===== config.mk =====
export PLATFORM = ihp-sg13g2
export DESIGN_NAME = serial_adder
export DESIGN_NICKNAME = d
export VERILOG_FILES = /design/src/rtl/serial_adder.sv
export SDC_FILE = /design/constraint.sdc
export NUM_CORES = 1
export LEC_CHECK = 0
export BUFFER_PORTS_ARGS = -buffer_cell sg13g2_buf_2
export CORE_AREA = 18 18 97 100
export DETAILED_ROUTE_END_ITERATION = 8
export DIE_AREA = 0 0 115 118
export MAX_ROUTING_LAYER = Metal4
export PLACE_DENSITY = 0.79
export SLEW_MARGIN = 15
export SYNTH_ARGS = -nofsm -noshare
export SYNTH_HDL_FRONTEND = slang
export SYNTH_SLANG_ARGS = --single-unit
export TNS_END_PERCENT = 5

===== constraint.sdc =====
create_clock -name i_clk -period 1.15 [get_ports i_clk]
set_input_delay 0.0575 -clock i_clk [delete_from_list [all_inputs] [get_ports i_clk]]
set_output_delay 0.0575 -clock i_clk [all_outputs]
set_load 0.02 [all_outputs]

===== src/rtl/serial_adder.sv =====
// Bit-serial adder: one full-adder cell and a carry flop process the operands
// LSB-first, one bit per clock, behind a start/busy/done handshake.
module serial_adder #(
    parameter int unsigned WIDTH = 8
) (
    input  logic             i_clk,
    input  logic             i_rst,
    input  logic             i_start,
    input  logic [WIDTH-1:0] i_a,
    input  logic [WIDTH-1:0] i_b,
    input  logic             i_cin,
    output logic             o_busy,
    output logic             o_done,
    output logic [WIDTH-1:0] o_sum,
    output logic             o_cout
);

    localparam int unsigned    CntW    = $clog2(WIDTH + 1);
    localparam logic [CntW-1:0] LastCnt = CntW'(WIDTH - 1);

    typedef enum logic [1:0] {
        StIdle,
        StShift,
        StDone
    } state_t;

    state_t            r_state;
    state_t            w_state_next;
    logic [WIDTH-1:0]  r_sa;
    logic [WIDTH-1:0]  r_sb;
    logic [WIDTH-1:0]  r_sr;
    logic [WIDTH-1:0]  r_sum;
    logic              r_c;
    logic              r_cout;
    logic [CntW-1:0]   r_cnt;

    logic              w_bit;
    logic              w_carry;
    logic              w_last;
    logic [WIDTH-1:0]  w_sr_next;

    // Full-adder cell on the current LSBs; new bit enters the result at the MSB end
    always_comb begin
        w_bit     = r_sa[0] ^ r_sb[0] ^ r_c;
        w_carry   = (r_sa[0] & r_sb[0]) | (r_sa[0] & r_c) | (r_sb[0] & r_c);
        w_last    = (r_cnt == LastCnt);
        w_sr_next = (r_sr >> 1) | (WIDTH'(w_bit) << (WIDTH - 1));
    end

    // Next-state logic: IDLE -> SHIFT on start, SHIFT -> DONE after the last bit, DONE -> IDLE
    always_comb begin
        w_state_next = r_state;
        unique case (r_state)
            StIdle:  if (i_start) w_state_next = StShift;
            StShift: if (w_last)  w_state_next = StDone;
            StDone:  w_state_next = StIdle;
            default: w_state_next = StIdle;
        endcase
    end

    // State register
    always_ff @(posedge i_clk or posedge i_rst) begin
        if (i_rst) begin
            r_state <= StIdle;
        end else begin
            r_state <= w_state_next;
        end
    end

    // Datapath: capture operands on start, step one bit per SHIFT cycle, publish on the last step
    always_ff @(posedge i_clk or posedge i_rst) begin
        if (i_rst) begin
            r_sa   <= '0;
            r_sb   <= '0;
            r_sr   <= '0;
            r_c    <= 1'b0;
            r_cnt  <= '0;
            r_sum  <= '0;
            r_cout <= 1'b0;
        end else if (r_state == StIdle) begin
            if (i_start) begin
                r_sa  <= i_a;
                r_sb  <= i_b;
                r_c   <= i_cin;
                r_sr  <= '0;
                r_cnt <= '0;
            end
        end else if (r_state == StShift) begin
            r_sa  <= r_sa >> 1;
            r_sb  <= r_sb >> 1;
            r_c   <= w_carry;
            r_sr  <= w_sr_next;
            r_cnt <= r_cnt + CntW'(1);
            // sum/cout only ever change here, so they never show partial results
            if (w_last) begin
                r_sum  <= w_sr_next;
                r_cout <= w_carry;
            end
        end
    end

    assign o_busy = (r_state == StShift);
    assign o_done = (r_state == StDone);
    assign o_sum  = r_sum;
    assign o_cout = r_cout;

endmodule


==> Word-level counts from Yosys, hierarchy flattened <==
Index checks and enable logic that the tools add are counted.
{ "totals": {"ff_bits": 40, "input_bits": 20, "out_inout_bits": 11, "wordCells": 46} }
{ "classes": {"addsub": 1, "n_eq_ne": 5, "mux": 18, "n_bitwise": 9, "reduce_logical": 5} }
{ "op_table": {"columns": ["cell", "n"], "rows": [
  ["8-bit two-way mux", 9],
  ["4-bit two-way mux", 3],
  ["7-bit by 8-bit bitwise OR with 8-bit output", 1],
  ["4-bit by 1-bit adder with 4-bit output (second input constant)", 1],
  ["4-bit by 3-bit == test with 1-bit output (second input constant)", 1],
  ["2-bit two-way mux", 2],
  ["2-bit case mux with 2 select lines", 1],
  ["2-bit AND reduction", 2],
  ["1-bit AND", 3],
  ["1-bit two-way mux", 3],
  ["3-bit AND reduction", 1],
  ["2-bit by 1-bit == test with 1-bit output (second input constant)", 1],
  ["2-bit == test (second input constant)", 1],
  ["2-bit zero test", 1],
  ["2-bit by 1-bit != test with 1-bit output (second input constant)", 1],
  ["2-bit != test (second input constant)", 1],
  ["1-bit bitwise OR", 2],
  ["2-bit nonzero test", 1],
  ["1-bit bitwise XOR", 2],
  ["1-bit NOT", 1]
]} }

==> Depth between registers and ports, before layout <==
Gate-level depths: netlist (run 1).
{ "logic_depth": {"word_depth": 5, "ltp_mapped": 6} }

==> Worst setup path after synthesis (run 1) <==
Ideal clock, no wire load.
{ "synth_path": {"kind": "reg-to-reg", "start": "register r_cnt[0]", "end": "register r_cout, in the netlist o_cout", "setup_time_ps": 122, "t_arrival_ps": 733, "required_time_ps": 1028, "path_slack_ps": 295, "path_stages_with_launch": 6, "path_buffers": 1, "cell_sequence": "dfrbpq_1 -> nand3_1 -> or3_1 -> buf_8 -> inv_8 -> mux2_1"} }
{ "synth_between": {"elab_chain_len": 2} }
{ "synth_lines": {"columns": ["item", "line", "text"], "rows": [
  ["start: declaration", "35", "logic [CntW-1:0] r_cnt;"],
  ["start signal: assignment", "93", "r_cnt <= r_cnt + CntW'(1);"],
  ["4-bit by 3-bit == test with 1-bit output", "46", "w_last = (r_cnt == LastCnt);"],
  ["3-bit AND reduction (no source line)", null, null],
  ["end signal: assignment", "97", "r_cout <= w_carry;"],
  ["end: declaration", "34", "logic r_cout;"]
]} }
No other way between the ends.
A chain may end at the register's enable or synchronous reset.

==> Final worst setup path (run 1) <==
{ "layout_path": {"start": "register r_state[1]", "end": "register r_sa[5]"} }
{ "layout_between": {"elab_chain_len": 3, "word_cells_on_any_way": 6, "cone_classes": "eq/ne: 2; mux: 1; reduce/logical: 3"} }
{ "layout_lines": {"columns": ["item", "line", "text"], "rows": [
  ["start: declaration", "27", "state_t r_state;"],
  ["start signal: assignment", "64", "r_state <= StIdle;"],
  ["start signal: assignment", "66", "r_state <= w_state_next;"],
  ["2-bit by 1-bit == test with 1-bit output or 2-bit zero test (tied branches)", "88, 80", null],
  ["2-bit nonzero test (no source line) or 2-bit != test (tied branches)", null, null],
  ["2-bit AND reduction (no source line)", null, null],
  ["end signal: assignment", "82", "r_sa <= i_a;"],
  ["end signal: assignment", "89", "r_sa <= r_sa >> 1;"],
  ["end: declaration", "29", "logic [WIDTH-1:0] r_sa;"]
]} }
Parallel ways exist; a longest one is shown, timed or not.

==> results of run 1 <==
metal layers:
layer / routed length (um) / up-vias
Metal1: - / 759
Metal2: 3080 / 654
Metal3: 2420 / 36
Metal4: 259 / 0
Metal5: 0 / -
layout by cell type, fill, tap and decap left out, types with 4 or more instances in the layout:
cell      count
a21o_1        7
a22oi_1      14
and2_1        5
buf_1        23
buf_2        31
buf_4         9
dfrbpq_1     39
inv_1         7
mux2_1       12
nand2_1       4
nand3_1       5
nor2_1        5
nor2b_1      16
o21ai_1      37
metrics by stage:
step	cells	power (mW)
final	229	4.62
after global routing	229	4.87
after CTS	228	4.65
after detailed placement	217	4.05
after global placement	217	3.99
after floorplan	176	3.71
report_power, final:
group          internal [mW]  switching [mW]  total, mW
registers               2.62           0.234       2.85
clock network          0.289           0.294      0.583
logic                  0.586           0.600       1.19
total                   3.49            1.13       4.62
layout make-up:
cell class,count,area [um2],share of cell area
Timing Repair Buffer,56,481,0.126
Multi-Input combinational cell,117,1230,0.323
Clock buffer,9,131,0.0343
Clock inverter,1,5.44,0.00143
Sequential cell,39,1910,0.502
Inverter,7,50.8,0.0133
cell families (layout without fill, tap and decap cells):
family / after synthesis / count (layout) / share of synthesized area
muxes: 12 / 12 / 0.0654
and+or+nand+nor: 42 / 42 / 0.112
xor gates and xnor gates: 2 / 2 / 0.00873
buffers and inverters: 20 / 73 / 0.0562
AOI/OAI and AO/OA: 61 / 61 / 0.183
DFF: 39 / 39 / 0.574
how the worst min path moves through the flow:
stage,start,endpoint,slack (ns),depth (start not counted)
after floorplan,i_a[7],r_sa[7],0.16,2
after global placement,i_b[7],r_sb[7],0.23,3
after detailed placement,i_b[7],r_sb[7],0.24,3
after CTS,i_a[7],r_sa[7],0.006,3
after global routing,i_cin,r_c,0.03,3
final,i_cin,r_c,0.05,3
worst register-to-register path, stage by stage, from the launching register on:
cell and delay, ns:
dfrbpq_1 0.22, buf_1 0.16, buf_1 0.19, buf_1 0.20, o21ai_1 0.11, o21ai_1 0.05
flip-flops by register name, indices dropped and copies added, names as in the netlist:
signal and cells:
o_cout 1, o_sum 8, r_c 1, r_cnt 4
r_sa 8, r_sb 8, r_sr 7, r_state 2
==> out/summary.txt, run 1 <==
Most common library cells after synthesis: dfrbpq_1 (39), o21ai_1 (37), nor2b_1 (16), a22oi_1 (14), mux2_1 (12)
CTS Buffer Depth: 2
Yosys reg bits: 39
Final setup margin: 0.0991 ns
Die Y: 118 um
DRT iter0 DRCs: 71
Area grow syn2layout: 14.4%
Most common cell in the netlist: dfrbpq_1
Top delay family on crit path: buffers and inverters
Synth top area cells: dfrbpq_1 (57%), o21ai_1 (10%), mux2_1 (6.5%)
Post_cts resized: 0
Reg2reg end: r_sa[5]
Crit-path slowest cell: dfrbpq_1
CP max FO: 8
# setup viols final: 0
Post-Syn Instances: 176
Min Hold Slack: 0.0479 ns
Hold Path Class: in -> reg
Routability Congestion: 0.620
CP startpoint kind: flop
Ports: 31
Total wire length: 5760 um
Tmin final: 1.05 ns
Register area share after synthesis: 0.574
Setup_tns: 0 ns
Drt wl/cell: 25.1 um
DIE AREA: 13600 um2
Pins Over Slew Limit: 0
Power Density: 1210 nW/um2
Leak: 177 nW
First-pass GRT wire length: 9500 um
Top cell type's share of synthesized area: 0.574
Die W: 115 um
IO Port Bufs: 30
Flop2flop setup slack: 0.1 ns
Crit path required time: 1.24 ns
Final Instance Area: 3810 um2
WP depth: 5
Clk slew on worst S/H paths: 0.04 ns
Post-CTS Hold Fix Bufs: 1
Headroom to the max-slew limit: 0.880
Ant. Diodes: 0
Synthesized cell area: 3330 um2
TritonRoute pass-1 iters: 4
Largest net degree at the start of global routing: 9
Status: finished clean
Synthesized Nets: 196
Distinct cells, synth: 23
Dominant synthesized flop cell: dfrbpq_1
# H-tree levels: 3
Global route overflow: 0
MaxCap Viol Count: 0
Ys Warns: 1
Area post-placement: 3640 um2
Final hold vios: 0
Worst Path Buf+Inv: 3
Setup crit end kind: flop
Final worst path period share: 0.914
Syn Area/Cell: 18.9 um2
CP cell instances: buf_1 > buf_1 > buf_1 > o21ai_1 > o21ai_1
Core area: 6250 um2
Clock latency on the worst-skew pair: 0.22 ns
Initial core utilization: 0.533
RSZ-0062 raised after global routing: false
Metal2 usage: 0.168
Worst R2R Start: r_state[1]
Path depth of the worst reg2reg path: 5
Critical path endpoint: r_sa[5]
GR peak layer: Metal2
Num CTS Buffers: 9
Vias/cell: 6.33
Rows: 21
Worst slew pin tran: 0.301 ns
Max-fanout violation count: 0
Crit-path max cell delay: 0.22 ns
Initial antenna violation count: 0
Core Util, Final: 0.609
Crit path launch: r_state[1]
Share of layout cells above drive strength 1: 0.183
Routed Antenna Nets: 0
CTS tree: built
Via count: 1449
Metal4 usage: 0
Achievable Freq: 0.952 GHz
Clock skew: 0.00472 ns
Metal3 GRT Util: 0.0902
Setup Slack @ Placement: 0.125 ns
Post-DP HPWL: 4340 um
Total Routing Usage GR: 0.0865
CP Data Arrival Time: 1.15 ns
Post-CTS Setup Bufs: 0
DRC violations left: 0
Nets@finish: 250
CTS Root Cell: buf_4
CP dominant cell by count: buf_1
Fill cells: 310
Crit Path Class: reg -> reg
Synth area leader: dfrbpq_1
Maximum vdd ir drop: 6.65 mV
Num tapcells: 0
Number of global-route vias before repair: 1517
Clock sink total: 39
No activity file was read; power rests on OpenSTA's default activity.
==> inputs of run 2 (changes only) <==
==> constraint.sdc (replaced) <==
create_clock -name i_clk -period 1.15 [get_ports i_clk]
set_input_delay 0.1725 -clock i_clk [delete_from_list [all_inputs] [get_ports i_clk]]
set_output_delay 0.1725 -clock i_clk [all_outputs]
set_load 0.02 [all_outputs]
==> run 2 against run 1 <==
Total power up 0.17%. Combinational power about the same. Die area unchanged. Count of clock-buffer cells in the layout is the same. Non-clock buffer count did not move. Global-route usage decreased by 0.23 points. Clock skew shrank 0.00093 ns. Register-to-register slack improved by 0.03 ns. Cell area about the same. Worst setup slack better by 0.027 ns. Largest cell class unchanged.
==> out/summary.txt, run 2 (synthesis results as in run 1) <==
Status: finished clean
Total Routing Usage GR: 0.0842 (-0.00231)
Initial antenna violation count: 0 (unchanged)
RSZ-0062 raised after global routing: false
Nets@finish: 250 (unchanged)
Drt wl/cell: 24.6 um (-2.0%)
Core area: 6250 um2 (unchanged)
Crit Path Class: reg -> out
CTS Root Cell: buf_4
CP cell instances: nand2b_2 > inv_2 > buf_2 > buf_2
Rows: 21 (unchanged)
Via count: 1485 (+2.5%)
Clock skew: 0.00379 ns (-0.000934 ns)
CP dominant cell by count: buf_2
Setup crit end kind: primary output
Wire length on Metal4: 168 um (-35%)
Metal3 WL: 2510 um (+3.9%)
Area post-placement: 3670 um2 (+0.90%)
Num CTS Buffers: 9 (unchanged)
Routability Congestion: 0.612 (-1.4%)
Final hold vios: 0 (unchanged)
Most common cell after layout, fill and taps aside: dfrbpq_1
Vias/cell: 6.48 (+2.5%)
Ports: 31 (unchanged)
Total wire length: 5640 um (-2.0%)
Initial core utilization: 0.533 (unchanged)
CP max FO: 5 (-3)
GR peak layer: Metal2
Maximum vdd ir drop: 7.01 mV (+5.4%)
Clk slew on worst S/H paths: 0.04 ns (about the same)
Setup_tns: 0 ns (unchanged)
Wl on Metal2: 2960 um (-3.9%)
Path depth of the worst reg2reg path: 4 (-1)
Num tapcells: 0 (unchanged)
Flop2flop setup slack: 0.13 ns (+0.03 ns)
Max-fanout violation count: 0 (unchanged)
Hold EP: r_sb[7]
Share of layout cells above drive strength 1: 0.201 (+0.0175)
CTS tree: built
Achievable Freq: 0.977 GHz (+2.6%)
Post-DP HPWL: 4380 um (+0.86%)
# setup viols final: 0 (unchanged)
Headroom to the max-slew limit: 0.888 (+0.00774)
DIE AREA: 13600 um2 (unchanged)
Clock latency on the worst-skew pair: 0.22 ns (about the same)
Most frequent cells in the layout: dfrbpq_1 (39), o21ai_1 (37), buf_2 (33)
Crit path required time: 0.98 ns (-0.26 ns)
Clock sink total: 39 (unchanged)
Crit-path max cell delay: 0.20 ns (-0.02 ns)
Worst slew pin tran: 0.282 ns (-0.0194 ns)
Startpoint of the worst hold path: i_b[7]
Hold Path Class: in -> reg
Metal4 usage: 0 (unchanged)
Global route overflow: 0 (unchanged)
Routed Antenna Nets: 0 (unchanged)
Metal3 GRT Util: 0.0935 (+0.00330)
Die W: 115 um (unchanged)
Tmin final: 1.02 ns (-0.0270 ns)
Final Instance Area: 3810 um2 (about the same)
Final worst path period share: 0.890 (-0.0235)
Post-CTS Hold Fix Bufs: 0 (-1)
Metal2 usage: 0.157 (-0.0116)
Placed cells: 219 (+0.92%)
Core Util, Final: 0.610 (about the same)
TritonRoute pass-1 iters: 4 (unchanged)
DRC violations left: 0 (unchanged)
# H-tree levels: 3 (unchanged)
Area grow syn2layout: 14.6% (about the same)
Crit-path slowest cell: dfrbpq_1
Power Density: 1210 nW/um2 (about the same)
Largest net degree at the start of global routing: 9 (unchanged)
Number of global-route vias before repair: 1521 (+0.26%)
Overall power: 4.63 mW (+0.17%)
Ant. Diodes: 0 (unchanged)
CP startpoint kind: flop
Fill cells: 335 (+8.1%)
MaxCap Viol Count: 0 (unchanged)
Hold Path Stages: 3 (unchanged)
DRT iter0 DRCs: 79 (+11%)
Final Non-Filler Cells: 229 (unchanged)
CP Data Arrival Time: 0.85 ns (-0.30 ns)
Leak: 172 nW (-3.2%)
CTS Buffer Depth: 2 (unchanged)
First-pass GRT wire length: 9140 um (-3.7%)
Worst R2R Start: r_cnt[1]
Pins Over Slew Limit: 0 (unchanged)
Crit path launch: r_state[1]
Reg2reg end: o_sum[7]
IO Port Bufs: 30 (unchanged)
Die Y: 118 um (unchanged)
## run 2: changes by cell type in the layout (fill, tap and decap cells not counted), sizes merged
cell,before,now
buf,63,65
dlygate4sd3,2,0
## run 2: how the worst max path moves through the flow
stage	end	slack, ns	cells after the start
after floorplan	o_cout	0.09	1
after global placement	o_sum[7]	0.18	4
after detailed placement	o_sum[7]	0.14	4
after CTS	o_busy	0.03	4
after global routing	o_busy	0.05	4
final	o_busy	0.13	4
## run 2: what timing repair did
action / 4_1_cts / 5_1_grt
setup buffers: 0 / 0
endpoints found under the setup margin: 0 / 1
resized for setup: 0 / 2
endpoints found under the hold margin: 0 / 0
## run 2: critical path: cells and delay by family, from the launching register on
kind | cells | cell delay [ns]
AND/OR/NAND/NOR | 1 | 0.14
buffers and inverters | 3 | 0.29
flip-flops | 1 | 0.20
## run 2: final cells by class
cell class,count,area [um2],share of cell area
clock inverters,1,5.44,0.00143
clock buffers,9,131,0.0343
multi-input cells,117,1230,0.323
flip-flops and latches,39,1910,0.501
repair buffers,56,483,0.127
inverters,7,52.6,0.0138
## run 2: metal layers
metal   vias to the layer above  share of wire
Metal1                      758              -
Metal4                        0          0.030
Metal2                      687           0.53
Metal5                        -              0
Metal3                       40           0.44
## run 2: through the flow
step	hold WS, ns	setup WS (ns)
after floorplan	0.271	0.0910
after global placement	0.282	0.180
after detailed placement	0.289	0.135
after CTS	0.115	0.0303
after global routing	0.106	0.0453
final	0.121	0.126
## run 2: report_power, final
group	internal, mW	switching [mW]
registers	2.62	0.233
logic	0.591	0.604
clock network	0.289	0.294
==> inputs of run 3 (changes only) <==
- REMOVE_ABC_BUFFERS: not set -> 1
- TNS_END_PERCENT: 5 -> not set
==> run 3 against run 2 <==
Count of clock-buffer cells in the layout is the same. Clock power fell by 2%. Non-clock buffer count fell by 3. Clock skew hardly changed. First-iteration DRC count is 7.6% higher.
==> out/summary.txt, run 3 (synthesis results as in run 1) <==
Min Hold Slack: 0.112 ns (-0.00849 ns)
Num tapcells: 0 (unchanged)
Final hold vios: 0 (unchanged)
Headroom to the max-slew limit: 0.894 (+0.00621)
Clock skew: 0.00422 ns (+0.000435 ns)
Total wire length: 5940 um (+5.3%)
CTS Buffer Depth: 2 (unchanged)
Setup_tns: 0 ns (unchanged)
CTS Root Cell: buf_4
Total Routing Usage GR: 0.0878 (+0.00357)
GR peak layer: Metal2
Largest net degree at the start of global routing: 9 (unchanged)
Ant. Diodes: 0 (unchanged)
Reg2reg end: o_sum[0]
Power Density: 1230 nW/um2 (+1.0%)
Routability Congestion: 0.618 (+1.1%)
Final worst path period share: 0.917 (+0.0270)
Leak: 175 nW (+1.9%)
Crit path required time: 0.98 ns (about the same)
Final setup margin: 0.0950 ns (-0.0311 ns)
Maximum vdd ir drop: 9.78 mV (+39%)
Path depth of the worst reg2reg path: 4 (unchanged)
Via count: 1480 (-0.34%)
Nets@finish: 247 (-1.2%)
CP cell instances: nand2b_2 > inv_2 > buf_1 > buf_2
Worst slew pin tran: 0.266 ns (-0.0156 ns)
Achievable Freq: 0.948 GHz (-2.9%)
Crit-path max cell delay: 0.21 ns (about the same)
Status: finished clean
Drt wl/cell: 26.3 um (+6.7%)
# setup viols final: 0 (unchanged)
IO Port Bufs: 30 (unchanged)
Vias/cell: 6.55 (+0.99%)
Critical path endpoint: o_busy
Initial core utilization: 0.533 (unchanged)
Number of global-route vias before repair: 1473 (-3.2%)
Hold Path Class: in -> reg
Tmin final: 1.05 ns (+0.0311 ns)
Setup Slack @ Placement: 0.145 ns (+0.00976 ns)
Area grow syn2layout: 13.6%
Routed Antenna Nets: 0 (unchanged)
Setup crit end kind: primary output
Metal4 usage: 0.00136 (+0.00136)
Crit Path Class: reg -> out
DRC violations left: 0 (unchanged)
CP Data Arrival Time: 0.88 ns (+0.03 ns)
Pins Over Slew Limit: 0 (unchanged)
Ports: 31 (unchanged)
Worst Path Buf+Inv: 3 (unchanged)
MaxCap Viol Count: 0 (unchanged)
Share of layout cells above drive strength 1: 0.217 (+0.0159)
Max-fanout violation count: 0 (unchanged)
CP max FO: 7 (+2)
Top delay family on crit path: buffers and inverters
Num CTS Buffers: 9 (unchanged)
Global route overflow: 0 (unchanged)
Rows: 21 (unchanged)
Initial antenna violation count: 0 (unchanged)
Die W: 115 um (unchanged)
Clk slew on worst S/H paths: 0.04 ns (about the same)
Clock latency on the worst-skew pair: 0.22 ns (about the same)
Metal3 GRT Util: 0.0937 (+0.000275)
Flop2flop setup slack: 0.13 ns (about the same)
Crit path launch: r_state[1]
Core area: 6250 um2 (unchanged)
DIE AREA: 13600 um2 (unchanged)
Crit-path slowest cell: dfrbpq_2
WP depth: 4 (unchanged)
Post-CTS Hold Fix Bufs: 0 (unchanged)
Metal2 usage: 0.167 (+0.00987)
Post-DP HPWL: 4610 um (+5.3%)
RSZ-0062 raised after global routing: false
# H-tree levels: 3 (unchanged)
Overall power: 4.64 mW (+0.18%)
Fill cells: 330 (-1.5%)
DRT iter0 DRCs: 85 (+7.6%)
Most frequent cells in the layout: o21ai_1 (37), dfrbpq_1 (37), buf_2 (35)
CP startpoint kind: flop
Die Y: 118 um (unchanged)
Worst R2R Start: r_cnt[1]
First-pass GRT wire length: 9410 um (+2.9%)
Core Util, Final: 0.605 (-0.00494)
CTS tree: built
TritonRoute pass-1 iters: 4 (unchanged)
Clock sink total: 39 (unchanged)
[run 3: where the power goes]
part           internal [mW]  switching (mW)
registers               2.62           0.253
clock network          0.289           0.285
logic                  0.582           0.606
[run 3: timing repair]
action / 4_1_cts / 5_1_grt
resized for setup: 1 / 2
endpoints found under the setup margin: 1 / 1
setup buffers: 0 / 0
[run 3: layout make-up]
cell class | count | area (um2) | area share
Timing Repair Buffer | 53 | 448 | 0.119
Inverter | 7 | 52.6 | 0.0139
Clock buffer | 9 | 131 | 0.0345
Clock inverter | 1 | 5.44 | 0.00144
Sequential cell | 39 | 1910 | 0.506
Multi-Input combinational cell | 117 | 1230 | 0.325
[run 3: worst min path at each step]
stage	from	end	slack (ns)	cells after the start
2_1_floorplan	i_start	r_sa[7]	0.27	2
3_3_place_gp	r_sb[2]	r_sb[2]	0.28	2
3_5_place_dp	r_sa[7]	r_sa[7]	0.29	2
4_1_cts	i_b[7]	r_sb[7]	0.11	3
5_1_grt	i_b[7]	r_sb[7]	0.1	3
6_report	i_b[7]	r_sb[7]	0.11	3
[run 3: metrics by stage]
stage | instances | instance area, um2
finish | 226 | 3780
global route | 226 | 3780
CTS | 226 | 3780
detailed placement | 216 | 3640
global placement | 216 | 3640
floorplan | 163 | 3190
[run 3: worst min-delay path: cells and delay by family]
family | cells | cell delay, ns
AND/OR/NAND/NOR | 2 | 0.08
buffers and inverters | 1 | 0.06
[run 3: routing by layer]
metal	wire length, um	up-vias
Metal1	-	752
Metal3	2530	50
Metal5	0	-
Metal2	3220	678
Metal4	195	0
